File: src/rtl/ahb_sram_slave.sv
// AHB-Lite slave fronting a single-port synchronous SRAM macro.
// Byte-lane writes, single-cycle reads, one wait state when a read lands on a write data phase.
module ahb_sram_slave #(
    parameter int unsigned MEM_WORDS = 256,
    parameter logic [31:0] BASE_ADDR = 32'h0000_0000
) (
    input  logic        HCLK,
    input  logic        HRESET,
    input  logic        HSEL,
    input  logic [31:0] HADDR,
    input  logic [1:0]  HTRANS,
    input  logic        HWRITE,
    input  logic [2:0]  HSIZE,
    input  logic [31:0] HWDATA,
    input  logic        HREADY,
    output logic        HREADYOUT,
    output logic [1:0]  HRESP,
    output logic [31:0] HRDATA,
    output logic        sram_cen,
    output logic        sram_wen,
    output logic [3:0]  sram_ben,
    output logic [31:0] sram_addr,
    output logic [31:0] sram_din,
    input  logic [31:0] sram_dout
);

    localparam logic [2:0] ST_IDLE    = 3'd0;
    localparam logic [2:0] ST_WR      = 3'd1;
    localparam logic [2:0] ST_RD      = 3'd2;
    localparam logic [2:0] ST_RD_WAIT = 3'd3;
    localparam logic [2:0] ST_ERR1    = 3'd4;
    localparam logic [2:0] ST_ERR2    = 3'd5;

    localparam logic [32:0] WIN_BYTES = 33'(MEM_WORDS) << 2;

    logic [2:0]  state, state_nxt;
    logic [31:0] addr_q, addr_nxt;
    logic [3:0]  ben_q, ben_nxt;

    logic [31:0] off;
    logic [31:0] word_idx;
    logic [3:0]  ben_dec;
    logic        in_range, size_ok, align_ok, legal, accept, ready;
    logic        unused_ok;

    assign off       = HADDR - BASE_ADDR;
    assign word_idx  = {2'b00, off[31:2]};
    assign in_range  = (HADDR >= BASE_ADDR) && ({1'b0, off} < WIN_BYTES);
    assign unused_ok = ^{HTRANS[0], off[1:0]};

    always_comb begin
        size_ok  = 1'b1;
        align_ok = 1'b1;
        ben_dec  = '0;
        case (HSIZE)
            3'b000: ben_dec = 4'b0001 << HADDR[1:0];
            3'b001: begin
                align_ok = ~HADDR[0];
                ben_dec  = HADDR[1] ? 4'b1100 : 4'b0011;
            end
            3'b010: begin
                align_ok = (HADDR[1:0] == 2'b00);
                ben_dec  = '1;
            end
            default: size_ok = 1'b0;
        endcase
    end

    // Reset also masks acceptance so a live bus request cannot reach the SRAM pins.
    assign accept = HSEL & HTRANS[1] & HREADY & ~HRESET;
    assign legal  = in_range & size_ok & align_ok;
    assign ready  = (state != ST_RD_WAIT) && (state != ST_ERR1);

    always_comb begin
        state_nxt = state;
        addr_nxt  = addr_q;
        ben_nxt   = ben_q;
        case (state)
            ST_RD_WAIT: state_nxt = ST_RD;
            ST_ERR1:    state_nxt = ST_ERR2;
            default: begin
                state_nxt = ST_IDLE;
                if (accept) begin
                    if (!legal) begin
                        state_nxt = ST_ERR1;
                    end else if (HWRITE) begin
                        state_nxt = ST_WR;
                        addr_nxt  = word_idx;
                        ben_nxt   = ben_dec;
                    end else if (state == ST_WR) begin
                        state_nxt = ST_RD_WAIT;
                        addr_nxt  = word_idx;
                    end else begin
                        state_nxt = ST_RD;
                    end
                end
            end
        endcase
    end

    always_ff @(posedge HCLK or posedge HRESET) begin
        if (HRESET) begin
            state  <= ST_IDLE;
            addr_q <= '0;
            ben_q  <= '0;
        end else begin
            state  <= state_nxt;
            addr_q <= addr_nxt;
            ben_q  <= ben_nxt;
        end
    end

    // Write data phase owns the port; a colliding read is replayed from addr_q in RD_WAIT.
    always_comb begin
        sram_cen  = 1'b1;
        sram_wen  = 1'b1;
        sram_ben  = '0;
        sram_addr = '0;
        sram_din  = '0;
        if (state == ST_WR) begin
            sram_cen  = 1'b0;
            sram_wen  = 1'b0;
            sram_ben  = ben_q;
            sram_addr = addr_q;
            sram_din  = HWDATA;
        end else if (state == ST_RD_WAIT) begin
            sram_cen  = 1'b0;
            sram_addr = addr_q;
        end else if (ready && accept && legal && !HWRITE) begin
            sram_cen  = 1'b0;
            sram_addr = word_idx;
        end
    end

    assign HREADYOUT = ready;
    assign HRESP     = ((state == ST_ERR1) || (state == ST_ERR2)) ? 2'b01 : 2'b00;
    assign HRDATA    = (state == ST_RD) ? sram_dout : '0;

endmodule

File: config.mk
export PLATFORM = asap7
export DESIGN_NAME = ahb_sram_slave
export DESIGN_NICKNAME = d
export VERILOG_FILES = /design/src/rtl/ahb_sram_slave.sv
export SDC_FILE = /design/constraint.sdc
export NUM_CORES = 1
export LEC_CHECK = 0
export BUFFER_PORTS_ARGS = -buffer_cell BUFx2_ASAP7_75t_R
export CORE_ASPECT_RATIO = 1.5
export CORE_MARGIN = 2.5
export CORE_UTILIZATION = 45
export CORNER = BC
export CTS_CLUSTER_DIAMETER = 5
export DETAILED_ROUTE_END_ITERATION = 10
export GPL_ROUTABILITY_DRIVEN = 0
export PLACE_DENSITY_LB_ADDON = 0.3
export RECOVER_POWER = 25
export REMOVE_ABC_BUFFERS = 1
export SKIP_CTS_REPAIR_TIMING = 1
export SYNTH_ARGS = -nofsm -noshare
export SYNTH_HDL_FRONTEND = slang
export SYNTH_SLANG_ARGS = --single-unit
File: constraint.sdc
# times in ps, capacitances in fF
create_clock -name HCLK -period 600 [get_ports HCLK]
set_input_delay 120 -clock HCLK [delete_from_list [all_inputs] [get_ports HCLK]]
set_output_delay 120 -clock HCLK [all_outputs]
set_load 1 [all_outputs]
==> results of run 1 <==
-- state kept, by name, indices dropped and copies added (netlist names) --
signal / count
addr_q: 30
state: 3
ben_q: 4
-- per-stage QoR --
step / cell area (um^2) / power [mW] / setup WS [ps] / util / hold WS [ps]
finish: 53.64 / 0.3149 / 132.4 / 0.7093 / 40.23
detailed placement: 52.87 / 0.2604 / 141.2 / 0.6991 / 39.27
floorplan: 35.40 / 0.1855 / 133.2 / - / 38.18
global placement: 52.87 / 0.2587 / 142.2 / 0.6991 / 39.99
CTS: 53.67 / 0.3190 / 140.9 / 0.7097 / 40.37
global route: 53.64 / 0.3298 / 126.3 / 0.7093 / 41.08
-- report_power, final --
part	switching (mW)	leakage, nW	total, mW	internal (mW)
combinational	0.0890	26.3	0.178	0.0894
clock	0.0345	0.609	0.0600	0.0255
sequential	0.00285	4.44	0.0765	0.0736
-- cell families after synthesis --
group | after synthesis
AO/OA/AOI/OAI | 34
XOR/XNOR | 1
buffers and inverters | 41
flip-flops | 37
other | 2
AND/OR/NAND/NOR | 161
-- critical path, delay by kind of cell --
| kind | cells | cell delay [ps] |
|---|---|---|
| simple gates | 5 | 199 |
| buf+inv | 2 | 25 |
-- cells in the mapped netlist, types with 2 or more instances --
| cell type | number | area, um^2 |
|---|---|---|
| OR3x1 | 5 | 0.4374 |
| NAND2x1 | 12 | 1.050 |
| OAI21x1 | 2 | 0.2333 |
| OAI22x1 | 8 | 1.166 |
| OA21x2 | 14 | 1.429 |
| BUFx2 | 16 | 1.166 |
| AOI21x1 | 2 | 0.2333 |
| BUFx3 | 4 | 0.3499 |
| AO21x1 | 8 | 0.6998 |
| OR5x1 | 13 | 1.516 |
| BUFx6f | 2 | 0.2916 |
| AND4x1 | 3 | 0.3062 |
| DFFASRHQNx1 | 37 | 14.03 |
| NOR2x1 | 46 | 4.024 |
| AND2x2 | 69 | 6.036 |
| INVx1 | 18 | 0.7873 |
| AND3x1 | 3 | 0.2624 |
| OR4x1 | 5 | 0.5103 |
-- cells in the final DEF (no fill, tap or decap), types with 8 or more instances in the layout --
cell type / n
AND2x2: 69
AO21x1: 8
BUFx2: 212
DFFASRHQNx1: 37
INVx1: 18
NAND2x1: 12
NOR2x1: 46
OA21x2: 14
OAI22x1: 8
OR5x1: 13
TIEHIx1: 37
-- final timing paths --
check                        endpoint  startpoint  cells after the start
max                          sram_cen   HADDR[26]                      7
min                          ben_q[0]    ben_q[0]                      1
max reg2reg                 addr_q[7]    state[0]                      6
min reg2reg                  ben_q[0]    ben_q[0]                      1
max in group asynchronous  addr_q[28]      HRESET                      3
min in group asynchronous  addr_q[10]      HRESET                      3
-- cell type report --
cell class / count / area (um^2) / share of cell area
Multi-Input combinational cell: 196 / 18.76 / 0.3498
Inverter: 19 / 0.8456 / 0.01577
Tap cell: 78 / 2.274 / 0.04240
Tie cell: 40 / 1.750 / 0.03262
Clock buffer: 6 / 0.5978 / 0.01114
Timing Repair Buffer: 208 / 15.18 / 0.2830
Sequential cell: 37 / 14.03 / 0.2615
Clock inverter: 2 / 0.2041 / 0.003805
-- layer usage --
| metal | wire [um] | vias to the layer above | share of wire | GRT usage |
|---|---|---|---|---|
| M2 | 323 | 1614 | 0.23 | 0.1086 |
| M3 | 578 | 289 | 0.42 | 0.1583 |
| M5 | 233 | 0 | 0.17 | 0.06755 |
| M7 | 0 | - | 0 | 0 |
| M6 | 0 | 0 | 0 | 0 |
| M1 | - | 1314 | - | - |
| M4 | 247 | 146 | 0.18 | 0.07647 |
==> flow_summary_export.csv, run 1 <==
group,metric,value,unit
final_layout,syn_to_final_growth,50.90,%
synth,syn_inst,276,
clocking,htreeDepth,2,
worst_setup_path,crit_required,480,ps
timing,setup_viol,0,
clocking,clk_latency,39,ps
detailed_routing,drtIter0Drc,129,
timing,finalCritPeriodShare,0.7793,
worst_setup_path,path_cells,"BUFx2 > OR4x1 > OR5x1 > OR3x1 > OR4x1 > AND2x4 > BUFx2",
synth,ys_seq_area_frac,0.3946,
synth,synth_compound_area_frac,0.1058,
timing,max-slew-margin-rel,0.3034,
synth,ys_ff_latch,37,
detailed_routing,vias_per_cell,5.739,
power,leakagePower,31.40,nW
timing,max_freq,2139,MHz
synth,async_flop_share,1.000,
synth,avgSynthCellArea,0.1288,um^2
timing,drv_slew,0,
detailed_routing,remaining_drc_errors,0,
detailed_routing,wl,1383,um
detailed_routing,firstDrtPassIters,2,
floorplanning,die_x,12.26,um
power,p_per_area,5871,nW/um^2
job,cap_violations,0,
timing,final.setup.tns,0,ps
placement,placedCellCount,578,
final_layout,insertedDiodeCount,0,
clocking,clk_path_buf_depth,2,
floorplanning,core.rowCount,39,
clocking,cts-root-buf,"BUFx2",
global_routing,grt_pass1_vias,3323,
synth,ys_types,27,
worst_setup_path,end_kind,"output port",
worst_setup_path,max_stage_delay,66,ps
placement,hpwl,1242,um
floorplanning,num_io_pins,211,
final_layout,drive_gt1_frac,0.5965,
clocking,cts_inserted_buffers,5,
global_routing,grt.overflow.total,0,
synth,synthesis.area,35.55,um^2
worst_setup_path,worst_ep_arrival_time,348,ps
floorplanning,start_util,0.4700,
clocking,clock_sinks,37,
power,peakVddDrop,1.643,mV
worst_setup_path,criticalPathCategory,"primary input to output port",
synth,synth_xor_area_frac,0.004512,
floorplanning,dieArea,194.7,um^2
synth,ys.warnings.count,1,
detailed_routing,wl_per_cell,2.360,um
global_routing,grt_pass1_wl,1959,um
detailed_routing,vias,3363,
clocking,clk_pin_slew,28,ps
min_path,hold_path.class,"flop to flop",
worst_setup_path,r2r_setup_slack,237,ps
timing,finalHoldViolations,0,
worst_setup_path,start_kind,"primary input",
final_layout,fin_nets,613,
synth,synth_simple_gate_area_frac,0.4180,
timing,rsz0062_at_grt,"no",
floorplanning,die_h,15.88,um
synth,synth_comb_area_leader,"simple AND/OR/NAND/NOR gates",
timing,clock_skew,2.885,ps
clocking,cts_tree,"built",
synth,ys.flop_type,"DFFASRHQNx1",
detailed_routing,drtAntennaViolNets,0,
timing,tightest_slew,222.9,ps
worst_setup_path,cpMaxStageDelayCell,"OR4x1",
timing,fin_crit,467.6,ps
placement,io_buffers,206,
floorplanning,core,75.63,um^2
worst_setup_path,cp_max_fo,13,
synth,synthAdderAreaFrac,0,
final_layout,layout.cells.non_filler,586,
final_layout,fillCellCount,445,
global_routing,grtUsageTotal,0.08206,
run_status,status,"completed",
global_routing,grt_start_max_net_pins,38,
Note: power is estimated with default switching activity, not from simulation.
==> run 2: changes to the inputs <==
- CORE_UTILIZATION: 45 -> 38
- clock period: 600 -> 430 ps (I/O delays scaled with it)
==> run 2 against run 1 <==
Effect of this change: utilization shrank 11 points; largest cell class unchanged; flip-flop and latch count is the same; register-to-register slack worse by 110 ps; largest power group unchanged; hold slack better by 1.1 ps; clock-buffer cell count up 1.
==> flow_summary_export.csv, run 2 (synthesis results as in run 1) <==
group,metric,value,unit
detailed_routing,wl_m4,234,um
global_routing,grt_start_max_net_pins,38,
final_layout,syn_to_final_growth,52.22,%
floorplanning,num_io_pins,211,
floorplanning,core.rowCount,43,
floorplanning,dieArea,217.2,um^2
global_routing,grt_pass1_wl,2021,um
worst_setup_path,r2r_setup_slack,129,ps
clocking,htreeDepth,2,
detailed_routing,drtAntennaViolNets,0,
placement,placed_cell_area,53.39,um^2
worst_setup_path,start_kind,"primary input",
placement,post-place-ws,34.68,ps
power,p_total,0.4356,mW
run_status,status,"completed",
detailed_routing,drtIter0Drc,37,
power,p_sw_frac,0.3835,
floorplanning,die_h,16.84,um
clocking,clk_pin_slew,15,ps
clocking,cts-root-buf,"BUFx4",
clocking,cts_tree,"built",
power,p_int,0.2686,mW
detailed_routing,m3_length,595,um
final_layout,insertedDiodeCount,0,
clocking,clock_sinks,37,
timing,hold_ws,41.35,ps
timing,max_freq,2478,MHz
timing,rsz0062_at_grt,"no",
power,combPwrFrac,0.570,
clocking,clk_path_buf_depth,2,
final_layout,drive_gt1_frac,0.5972,
worst_setup_path,criticalPathCategory,"primary input to output port",
floorplanning,die_x,12.90,um
detailed_routing,vias_per_cell,5.588,
final_layout,layout_commonest_cell,"BUFx2",
detailed_routing,firstDrtPassIters,4,
detailed_routing,vias,3325,
detailed_routing,drt-m2-wl,319,um
power,peakVddDrop,1.900,mV
power,p_sw,0.1670,mW
global_routing,grtUsageTotal,0.07565,
timing,drv_slew,0,
power,leakagePower,31.74,nW
worst_setup_path,end_kind,"output port",
worst_setup_path,worst_ep_arrival_time,318,ps
floorplanning,core,90.91,um^2
final_layout,fin_area,54.11,um^2
power,clock_power_share,0.184,
timing,timing.final.ws_setup,26.47,ps
final_layout,regMostFlops,"addr_q",
timing,tightest_slew,140.8,ps
worst_setup_path,cp_max_fo,13,
timing,finalCritPeriodShare,0.9384,
timing,setup_viol,0,
floorplanning,start_util,0.3910,
final_layout,final_cell_mix,"BUFx2, AND2x2, NOR2x1, DFFASRHQNx1, TIEHIx1",
final_layout,top_regs,"addr_q x30, ben_q x4, state x3",
power,p_per_area,8051,nW/um^2
final_layout,largest_reg_flops,30,
timing,final.setup.tns,0,ps
timing,finalHoldViolations,0,
timing,max-slew-margin-rel,0.5600,
power,seqPwrFrac,0.246,
final_layout,fin_nets,615,
final_layout,final_core_util,0.5952,
timing,clock_skew,1.848,ps
clocking,clk_latency,40,ps
placement,io_buffers,206,
global_routing,grt_pass1_vias,3384,
worst_setup_path,crit_required,344,ps
detailed_routing,remaining_drc_errors,0,
timing,fin_crit,403.5,ps
global_routing,grt.overflow.total,0,
min_path,hold_path.class,"flop to flop",
detailed_routing,wl_per_cell,2.343,um
job,cap_violations,0,
clocking,cts_inserted_buffers,5,
placement,hpwl,1237,um
detailed_routing,wl,1394,um
placement,placedCellCount,588,
final_layout,layout.cells.non_filler,595,
==> run 2: changes by cell type in the layout (fill, tap and decap cells not counted), sizes merged <==
| cell | delta |
|---|---|
| INV | -2 |
| BUF | +3 |
==> run 2: final cells by class <==
| class | count | area (um^2) |
|---|---|---|
| multi-input combinational | 196 | 18.76 |
| sequential | 37 | 14.03 |
| fill | 513 | 36.80 |
| tie | 40 | 1.750 |
| tap | 86 | 2.508 |
| inverter | 19 | 0.8456 |
| clock buffer | 7 | 0.7582 |
| timing repair buffer | 210 | 15.45 |
==> run 2: worst paths after layout <==
path	start	end	cells past startpoint
min	ben_q[2]	ben_q[2]	1
min reg2reg	ben_q[2]	ben_q[2]	1
min in group asynchronous	HRESET	addr_q[4]	3
max reg2reg	state[0]	state[0]	8
max	HADDR[26]	sram_cen	7
max in group asynchronous	HRESET	addr_q[26]	3
==> run 2: layer usage <==
metal | share of wire | GRT usage | vias to the layer above
M1 | - | - | 1317
M2 | 0.23 | 0.09995 | 1569
M3 | 0.43 | 0.1444 | 279
M4 | 0.17 | 0.06478 | 156
M5 | 0.18 | 0.06916 | 2
M6 | 0 | 0 | 2
M7 | 0 | 0 | -
==> run 2: power by group through the flow <==
stage	Clock (mW)	Sequential (mW)	Combinational, mW
after global routing	0.0855	0.108	0.265
after CTS	0.0816	0.107	0.255
after global placement	0	0.110	0.253
after floorplan	0	0.110	0.149
after detailed placement	0	0.110	0.254
final	0.0801	0.107	0.248
==> run 2: critical path, cell delays in order <==
cell	delay, ps
BUFx2	11
OR4x1	25
OR5x1	39
OR3x1	44
OR4x1	67
AND2x4	28
BUFx2	14
==> run 3: changes to the inputs <==
--- a/config.mk
+++ b/config.mk
@@ -18,4 +18,5 @@
 export REMOVE_ABC_BUFFERS = 1
 export SKIP_CTS_REPAIR_TIMING = 1
+export SLEW_MARGIN = 40
 export SYNTH_ARGS = -nofsm -noshare
 export SYNTH_HDL_FRONTEND = slang
==> constraint.sdc (replaced) <==
# times in ps, capacitances in fF
create_clock -name HCLK -period 430 [get_ports HCLK]
set_input_delay 86 -clock HCLK [delete_from_list [all_inputs] [get_ports HCLK]]
set_output_delay 86 -clock HCLK [all_outputs]
set_load 2 [all_outputs]
==> run 3 against run 2 <==
Effect of this change: die area unchanged; combinational power grew 10%; first-iteration DRC count rose by 110%; non-clock buffer count stayed put; design area did not move; maximum frequency is essentially flat; clock-buffer cell count did not move; hold slack improved by 0.20 ps; sequential power barely moved; sequential share of layout area unchanged.
==> flow_summary_export.csv, run 3 (synthesis results as in run 1) <==
group,metric,value,unit
floorplanning,core,90.91,um^2
clocking,cts_inserted_buffers,5,
timing,hold_ws,41.55,ps
final_layout,insertedDiodeCount,0,
timing,tightest_slew,138.3,ps
global_routing,grt_start_max_net_pins,38,
clocking,cts-root-buf,"BUFx4",
power,combPwrFrac,0.592,
timing,max_freq,2480,MHz
timing,drv_slew,0,
timing,finalHoldViolations,0,
final_layout,top_regs,"addr_q x30, ben_q x4, state x3",
detailed_routing,wl,1384,um
worst_setup_path,end_kind,"output port",
global_routing,grt_pass1_vias,3351,
timing,final.setup.tns,0,ps
timing,clock_skew,1.857,ps
detailed_routing,firstDrtPassIters,3,
placement,hpwl,1234,um
min_path,hold_path.class,"flop to flop",
final_layout,syn_to_final_growth,52.22,%
job,cap_violations,0,
clocking,clk_pin_slew,15,ps
global_routing,grt.overflow.total,0,
final_layout,largest_reg_flops,30,
power,p_sw_frac,0.4167,
power,p_sw,0.1925,mW
floorplanning,start_util,0.3910,
timing,finalCritPeriodShare,0.9379,
clocking,cts_tree,"built",
floorplanning,die_x,12.90,um
detailed_routing,vias,3409,
global_routing,grtUsageTotal,0.07499,
clocking,clk_path_buf_depth,2,
timing,fin_crit,403.3,ps
final_layout,layout_commonest_cell,"BUFx2",
worst_setup_path,start_kind,"primary input",
detailed_routing,wl_per_cell,2.326,um
worst_setup_path,cp_max_fo,13,
worst_setup_path,worst_ep_arrival_time,317,ps
detailed_routing,wl_m4,233,um
timing,setup_viol,0,
floorplanning,core.rowCount,43,
power,peakVddDrop,2.350,mV
final_layout,regMostFlops,"addr_q",
placement,io_buffers,206,
clocking,clock_sinks,37,
floorplanning,die_h,16.84,um
clocking,htreeDepth,2,
global_routing,grt_pass1_wl,1995,um
timing,max-slew-margin-rel,0.5677,
detailed_routing,m3_length,587,um
detailed_routing,vias_per_cell,5.729,
power,clock_power_share,0.175,
detailed_routing,drtAntennaViolNets,0,
detailed_routing,drt-m2-wl,313,um
clocking,clk_latency,40,ps
timing,rsz0062_at_grt,"no",
floorplanning,num_io_pins,211,
detailed_routing,remaining_drc_errors,0,
power,leakagePower,31.74,nW
final_layout,final_cell_mix,"BUFx2, AND2x2, NOR2x1, DFFASRHQNx1, TIEHIx1",
final_layout,fin_nets,615,
worst_setup_path,criticalPathCategory,"primary input to output port",
floorplanning,dieArea,217.2,um^2
power,seqPwrFrac,0.233,
power,p_per_area,8537,nW/um^2
detailed_routing,drtIter0Drc,76,
run_status,status,"completed",
worst_setup_path,crit_required,344,ps
power,p_int,0.2694,mW
final_layout,drive_gt1_frac,0.5972,
## run 3: cell counts in the layout (fill, tap and decap cells not counted)
Identical to the previous run, type by type.
## run 3: area by class of cell
type                    count  area [um^2]
flip-flops and latches     37        14.03
clock buffers               7       0.7582
repair buffers            210        15.45
tie cells                  40        1.750
well taps                  86        2.508
inverters                  19       0.8456
multi-input cells         196        18.76
fillers                   495        36.80
## run 3: worst max-delay path: stages
cell and delay [ps]:
BUFx2 11, OR4x1 25, OR5x1 38, OR3x1 43
OR4x1 66, AND2x4 28, BUFx2 15
## run 3: power by group through the flow
stage                     Combinational [mW]  Clock [mW]  Sequential (mW)
after floorplan                        0.172           0            0.110
after global placement                 0.278           0            0.110
after detailed placement               0.279           0            0.110
after CTS                              0.280      0.0817            0.107
after global routing                   0.291      0.0854            0.107
final                                  0.274      0.0809            0.107
## run 3: worst paths after layout
path / to / slack [ps] / cells after the start / from
max reg2reg: state[0] / 127 / 8 / state[0]
max: sram_cen / 27 / 7 / HADDR[26]
min reg2reg: ben_q[0] / 42 / 1 / ben_q[0]
min: ben_q[0] / 42 / 1 / ben_q[0]
min in group asynchronous: ben_q[0] / 84 / 3 / HRESET
max in group asynchronous: addr_q[28] / 316 / 3 / HRESET
## run 3: per-layer routing
layer,track usage,up-vias
M5,0.06934,2
M3,0.1428,288
M4,0.06238,166
M6,0,0
M2,0.1005,1636
M1,-,1317
M7,0,-
## run 3: through the flow
step                      total power, mW    util  worst slack [ps]  std cells  cell area (um^2)
after floorplan                    0.2816       -             30.31        292             35.40
after global placement             0.3880  0.5873             34.36        588             53.39
after detailed placement           0.3894  0.5873             33.83        588             53.39
after CTS                          0.4691  0.5957             33.60        595             54.15
after global routing               0.4839  0.5952             20.52        595             54.11
final                              0.4619  0.5952             26.72        595             54.11
